File: config.mk
export PLATFORM = asap7
export DESIGN_NAME = data_mem_resp
export DESIGN_NICKNAME = d
export VERILOG_FILES = /design/src/rtl/dmem_pkg.sv /design/src/rtl/dmem_array.sv /design/src/rtl/data_mem_resp.sv
export SDC_FILE = /design/constraint.sdc
export NUM_CORES = 2
export LEC_CHECK = 0
export ABC_AREA = 1
export BUFFER_PORTS_ARGS = -buffer_cell BUFx4_ASAP7_75t_R
export CAP_MARGIN = 15
export CELL_PAD_IN_SITES_DETAIL_PLACEMENT = 0
export CELL_PAD_IN_SITES_GLOBAL_PLACEMENT = 1
export CORE_MARGIN = 1
export CORE_UTILIZATION = 51
export CORNER = TC
export CTS_CLUSTER_DIAMETER = 10
export DETAILED_ROUTE_END_ITERATION = 6
export PLACE_DENSITY_LB_ADDON = 0.05
export SLEW_MARGIN = 15
export SYNTH_ARGS = -nofsm -noshare
export SYNTH_HDL_FRONTEND = slang
export SYNTH_SLANG_ARGS = --single-unit
File: constraint.sdc
# times in ps, capacitances in fF
create_clock -name clk -period 470 [get_ports clk]
set_input_delay 117.5 -clock clk [delete_from_list [all_inputs] [get_ports clk]]
set_output_delay 117.5 -clock clk [all_outputs]
set_load 3 [all_outputs]
File: src/rtl/dmem_pkg.sv
// -----------------------------------------------------------------------------
// dmem_pkg -- shared definitions for the data-memory response block.
//
// Contents:
//   DMEM_AW / DMEM_DW  address and data widths (8 / 8)
//   DMEM_DEPTH         default number of words (256)
//   dmem_state_t       access FSM states IDLE / BUSY / DONE
//   wait_load()        counter load value for a given wait-state count
//   wrap_addr()        folds a word address into 0..depth-1
// -----------------------------------------------------------------------------
package dmem_pkg;

    localparam int DMEM_AW    = 8;
    localparam int DMEM_DW    = 8;
    localparam int DMEM_DEPTH = 256;

    typedef enum logic [1:0] {
        IDLE = 2'd0,
        BUSY = 2'd1,
        DONE = 2'd2
    } dmem_state_t;

    // BUSY counts down from wait_cycles-1 to 0; values outside 1..15 are
    // clamped so the 4-bit counter can never wrap.
    function automatic logic [3:0] wait_load(input int unsigned wait_cycles);
        if (wait_cycles < 1) begin
            return 4'd0;
        end else if (wait_cycles > 15) begin
            return 4'd14;
        end else begin
            return 4'(wait_cycles - 1);
        end
    endfunction

    // Addresses beyond the array simply alias (modulo depth).
    function automatic int unsigned wrap_addr(input logic [DMEM_AW-1:0] a,
                                              input int unsigned depth);
        return 32'(a) % depth;
    endfunction

endpackage

File: src/rtl/dmem_array.sv
// -----------------------------------------------------------------------------
// dmem_array -- DEPTH x DW storage with one synchronous write port and one
// synchronous (registered) read port. No reset: contents survive rst_n.
//
// Ports:
//   clk    clock
//   we     write enable;  mem[idx] <= wdata on the rising edge
//   re     read enable;   rdata    <= mem[idx] on the rising edge
//   idx    word index shared by both ports (never both enabled together)
//   wdata  write data
//   rdata  registered read data, holds between reads
// -----------------------------------------------------------------------------
module dmem_array #(
    parameter int unsigned DEPTH = 256,
    parameter int unsigned DW    = 8,
    parameter int unsigned IW    = 8
) (
    input  logic          clk,
    input  logic          we,
    input  logic          re,
    input  logic [IW-1:0] idx,
    input  logic [DW-1:0] wdata,
    output logic [DW-1:0] rdata
);

    logic [DW-1:0] mem [DEPTH];
    logic [DW-1:0] rdata_reg;

    always_ff @(posedge clk) begin
        if (we) begin
            mem[idx] <= wdata;
        end
        if (re) begin
            rdata_reg <= mem[idx];
        end
    end

    assign rdata = rdata_reg;

endmodule

File: src/rtl/data_mem_resp.sv
// -----------------------------------------------------------------------------
// data_mem_resp -- memory-stage data memory with wait-state handshake.
//
// A request (Wm and/or Rm) is accepted in IDLE. With DMEM_WAIT_EN defined
// the access is held in BUSY for WAIT_CYCLES cycles, performed on the
// BUSY->DONE edge, and acknowledged in DONE; stall holds the pipeline from
// the acceptance cycle through the last BUSY cycle. Without DMEM_WAIT_EN
// the access is performed on the acceptance edge, DONE follows directly,
// and stall is never raised. Wm+Rm together is treated as a write and
// flagged on coll.
//
// Configuration macro: DMEM_WAIT_EN (undefined = zero-wait build)
//
// Parameters:
//   WAIT_CYCLES  wait states per access, 1..15 (wait build only)
//   DEPTH        number of 8-bit words
//
// Ports:
//   clk     clock, rising edge
//   rst_n   asynchronous active-low reset
//   Wm      write-memory request
//   Rm      read-memory request
//   addr    word address (taken modulo DEPTH)
//   W_data  write data
//   D_data  registered read data, holds until the next read
//   ack     one-cycle completion pulse
//   stall   pipeline hold (combinational)
//   coll    one-cycle pulse when Wm and Rm were accepted together
// -----------------------------------------------------------------------------
module data_mem_resp
    import dmem_pkg::*;
#(
    parameter int unsigned WAIT_CYCLES = 2,
    parameter int unsigned DEPTH       = DMEM_DEPTH
) (
    input  logic               clk,
    input  logic               rst_n,
    input  logic               Wm,
    input  logic               Rm,
    input  logic [DMEM_AW-1:0] addr,
    input  logic [DMEM_DW-1:0] W_data,
    output logic [DMEM_DW-1:0] D_data,
    output logic               ack,
    output logic               stall,
    output logic               coll
);

    localparam int unsigned IW = (DEPTH > 1) ? $clog2(DEPTH) : 1;

    dmem_state_t        state_reg;
    logic               ack_reg;
    logic               coll_reg;
    logic               rd_valid_reg;   // a read has completed since reset

    logic               req;
    logic               accept;
    logic               perform;        // array access happens on this edge
    logic               acc_write;
    logic [DMEM_AW-1:0] acc_addr;
    logic [DMEM_DW-1:0] acc_wdata;
    logic [IW-1:0]      mem_idx;
    logic [DMEM_DW-1:0] mem_rdata;

    assign req    = Wm | Rm;
    // rst_n gates acceptance so stall and the zero-wait write drop at once
    // when reset is asserted, without waiting for a clock.
    assign accept = rst_n && (state_reg == IDLE) && req;

`ifdef DMEM_WAIT_EN
    logic [3:0]         cnt_reg;
    logic [DMEM_AW-1:0] addr_reg;
    logic [DMEM_DW-1:0] wdata_reg;
    logic               wr_reg;

    assign perform   = rst_n && (state_reg == BUSY) && (cnt_reg == 4'd0);
    assign acc_write = wr_reg;
    assign acc_addr  = addr_reg;
    assign acc_wdata = wdata_reg;
    assign stall     = accept || (rst_n && (state_reg == BUSY));

    always_ff @(posedge clk or negedge rst_n) begin
        if (!rst_n) begin
            state_reg    <= IDLE;
            cnt_reg      <= 4'd0;
            addr_reg     <= '0;
            wdata_reg    <= '0;
            wr_reg       <= 1'b0;
            ack_reg      <= 1'b0;
            coll_reg     <= 1'b0;
            rd_valid_reg <= 1'b0;
        end else begin
            ack_reg  <= 1'b0;
            coll_reg <= 1'b0;
            case (state_reg)
                IDLE: begin
                    if (req) begin
                        addr_reg  <= addr;
                        wdata_reg <= W_data;
                        wr_reg    <= Wm;        // Wm wins a collision
                        coll_reg  <= Wm & Rm;
                        cnt_reg   <= wait_load(WAIT_CYCLES);
                        state_reg <= BUSY;
                    end
                end
                BUSY: begin
                    if (cnt_reg == 4'd0) begin
                        state_reg <= DONE;
                        ack_reg   <= 1'b1;
                        if (!wr_reg) begin
                            rd_valid_reg <= 1'b1;
                        end
                    end else begin
                        cnt_reg <= cnt_reg - 4'd1;
                    end
                end
                DONE: begin
                    state_reg <= IDLE;
                end
                default: begin
                    state_reg <= IDLE;
                end
            endcase
        end
    end
`else
    assign perform   = accept;
    assign acc_write = Wm;
    assign acc_addr  = addr;
    assign acc_wdata = W_data;
    assign stall     = 1'b0;

    always_ff @(posedge clk or negedge rst_n) begin
        if (!rst_n) begin
            state_reg    <= IDLE;
            ack_reg      <= 1'b0;
            coll_reg     <= 1'b0;
            rd_valid_reg <= 1'b0;
        end else begin
            ack_reg  <= 1'b0;
            coll_reg <= 1'b0;
            case (state_reg)
                IDLE: begin
                    if (req) begin
                        state_reg <= DONE;
                        ack_reg   <= 1'b1;
                        coll_reg  <= Wm & Rm;
                        if (!Wm) begin
                            rd_valid_reg <= 1'b1;
                        end
                    end
                end
                default: begin
                    state_reg <= IDLE;
                end
            endcase
        end
    end
`endif

    // Out-of-range WAIT_CYCLES is clamped by wait_load(); nothing to build.
    if ((WAIT_CYCLES < 1) || (WAIT_CYCLES > 15)) begin : g_wait_clamped
    end

    assign mem_idx = IW'(wrap_addr(acc_addr, DEPTH));

    dmem_array #(
        .DEPTH (DEPTH),
        .DW    (DMEM_DW),
        .IW    (IW)
    ) u_array (
        .clk   (clk),
        .we    (perform & acc_write),
        .re    (perform & ~acc_write),
        .idx   (mem_idx),
        .wdata (acc_wdata),
        .rdata (mem_rdata)
    );

    // The array's read register has no reset; until the first read after
    // reset D_data reads as zero.
    assign D_data = rd_valid_reg ? mem_rdata : '0;
    assign ack    = ack_reg;
    assign coll   = coll_reg;

endmodule

==> key figures <==
Run status
  • Status: complete, no violations

Global route
  • Total track usage: roughly an eighth
  • First-pass GRT wire length: 49180 um
  • Vias in the first global route: 82570
  • Largest net degree at the start of global routing: 76
  • Remaining Overflow, GRT: 0

Timing
  • Setup ws final: 73.73 ps
  • Final Cycle Share: 84.31%
  • Fmax: 2524 MHz
  • RSZ-0062 raised after global routing: false
  • Fin crit period: 396.3 ps
  • Final setup fails: 0
  • Clock Skews: 11.14 ps
  • Max_slew headroom: 16.64%
  • Hold Violations, Final: 0
  • Worst-Margin Slew: 266.8 ps
  • Slew Limit Fails: 0

Worst setup path
  • Critical path capture point type: output port
  • Worst setup path class: reg2out
  • Cells along the critical path: NOR2x1, BUFx4
  • CP Data Required Time: 353 ps
  • Critical-path top delay cell: DFFASRHQNx1
  • CP max FO: 9
  • Setup crit start kind: flip-flop
  • Critical path's largest stage delay: 98 ps
  • Arr. time, crit path: between 200 and 300 ps
  • WP buf/inv: 1
  • Delay-heaviest family, CP: flip-flops

Drt
  • Drt drc: 0
  • Drt pass-1 iters: 5
  • Vias: 93940
  • WL/cell: 2.739 um
  • M3 wire length: 16390 um
  • M4 WL: 2214 um
  • DRT antenna net count: 0
  • DR vias/cell: 7.711
  • Drt total wl: between 30000 and 40000 um
  • 1st-iter DRT viols: about 1900
  • WL M2: 14270 um

Floorplanning
  • Starting Density: about half
  • DIE HEIGHT: 55.38 um
  • Core Region: 2838 um2
  • DIE WIDTH: 55.38 um
  • Total Die Area: 3067 um2
  • Ports: 31
  • # rows: 197

CTS
  • Cts hold-fix bufs: 2
  • Setup bufs post-CTS: 0
  • Clk Latency, worst-skew pair: roughly 120 ps
  • CTS tree: done
  • Total CTS buffers: roughly 140
  • CTS sink count: 2060
  • H-tree levels: 4
  • Root Buffer: BUFx16f
  • Clock buffer depth: 4
  • Clock Pin Slew Worst Setup and Hold Paths: 14 ps
  • Resized Gates After CTS: 0

Cells and area
  • N_diodes: 0
  • Commonest non-fill, non-tap cells in the layout: NOR2x1 (3084), DFFHQNx1 (2056), AO21x1 (1988)
  • Layout cell share with drive strength beyond 1: just under 10%
  • Sequential cell area: between 600 and 700 um2
  • Filler Cells Inserted: 14520
  • Area of the multi-input gates: 702.5 um2
  • Most common cell after layout, fill and taps aside: NOR2x1
  • Layout Area Growth over Synthesis: 6.049%
  • Final Core Density: between 50% and 60%
  • Post-Layout Cell Count: 12180
  • Total Nets Final: 11510
  • Max reg flops: 2048

Job
  • Max_cap viols: 0

Yosys
  • Post-Syn Area: 1453 um2
  • Library cells used by synthesis: 31
  • Post-synthesis sequential area ratio: 41.36%
  • Post-Syn Instances: between 10000 and 15000
  • Synth Warn #: 1
  • Post-Syn Area per Cell: ~0.12 um2
  • Synthesized flop and latch total: 2060

Pwr
  • Leakage: between 1000 and 1500 nW
  • Tot Pwr: 0.01250 W
  • Clk network pwr share: 43.9%
  • Net switching fraction of the power: around a quarter
  • Peak VDD IR: approximately 0.0057 V
  • P_int: 0.009496 W
  • Switch Pwr: approximately 0.0030 W
  • Seq pwr share: 45.1%
  • Logic pwr share: 11.0%
  • Pwr dens: 8108 nW/um2

Placed design
  • Gp weighted congestion: 0.5821
  • Dpl hpwl: 22540 um
  • Dpl cells: 11930
  • Pre-CTS WS: -15.71 ps
  • PortBufs: 29

Min path
  • Worst min-delay path class: in2reg
## synth_stat cells, drive strengths merged
cell,instances,area [um2]
NOR2,3089,270.5
DFFHQN,2056,599.5
AO21,1988,173.9
INV,1299,56.98
BUF,1137,92.66
AOI21,670,78.15
AOI22,632,92.15
OAI21,394,45.96
AND3,256,22.91
NAND2,79,6.911
OA21,62,6.328
AND2,21,1.954
OR3,15,1.312
OAI22,8,1.166
NOR3,7,1.123
DFFASRHQN,4,1.516
NAND3,1,0.1604
TIEHI,1,0.04374
TIELO,1,0.04374
## layout make-up
class / instances / area share (%)
clock buffer: 206 / 4.675
clock inverter: 40 / 0.3254
inverter: 1299 / 3.728
multi-input combinational: 7222 / 45.58
sequential: 2060 / 39.00
tap: 593 / 1.122
tie: 5 / 0.01419
timing repair buffer: 758 / 5.554
## power by group through the flow
stage               Sequential, W  Combinational (W)  Clock [W]
finish                    0.00563            0.00137    0.00549
global route              0.00563            0.00144    0.00568
CTS                       0.00564            0.00137    0.00553
detailed placement        0.00580            0.00137          0
global placement          0.00580            0.00137          0
floorplan                 0.00577            0.00111          0
## worst reg2reg max path: stages (launching register included)
cell and delay, ps:
DFFASRHQNx1 72, AND3x4 46, BUFx6f 40, BUFx3 33, AND3x2 57, AND3x1 41
BUFx3 35, NOR2x1 23, AO21x1 23
## path summary, 6_finish.rpt
| kind | startpoint | end | slack (ps) | cells past startpoint |
|---|---|---|---|---|
| min | Rm | coll$_DFF_PN0_ | 26 | 2 |
| max reg2reg | state_reg[1]$_DFFE_PN0P_ | u_array.mem[138][4]$_DFFE_PP_ | 87 | 8 |
| min reg2reg | u_array.mem[254][5]$_DFFE_PP_ | u_array.mem[254][5]$_DFFE_PP_ | 68 | 2 |
| min in group asynchronous | rst_n | state_reg[1]$_DFFE_PN0P_ | 31 | 3 |
| max in group asynchronous | rst_n | rd_valid_reg$_DFFE_PN0P_ | 417 | 3 |
| max | rd_valid_reg$_DFFE_PN0P_ | D_data[5] | 74 | 2 |
## logic make-up after synthesis
logic type / synth area share, %
compound gates: 27.36
buf+inv: 10.30
flops: 41.36
other cells: 0.006019
simple gates: 20.98
## routing by layer
metal / vias to the layer above / global-route usage, %
M4: 300 / 1.523
M7: - / 0
M2: 52890 / 32.28
M3: 3721 / 26.29
M1: 37020 / -
M5: 2 / 1.459
M6: 0 / 0
## per-stage QoR
step	hold slack, ps	cell area, um2	setup TNS, ps
final	26.37	1541	0
after global routing	14.80	1541	0
after CTS	2.150	1540	0
after detailed placement	67.21	1462	-74.94
after global placement	67.07	1462	-58.29
after floorplan	65.67	1453	0
No activity file was read; power rests on OpenSTA's default activity.
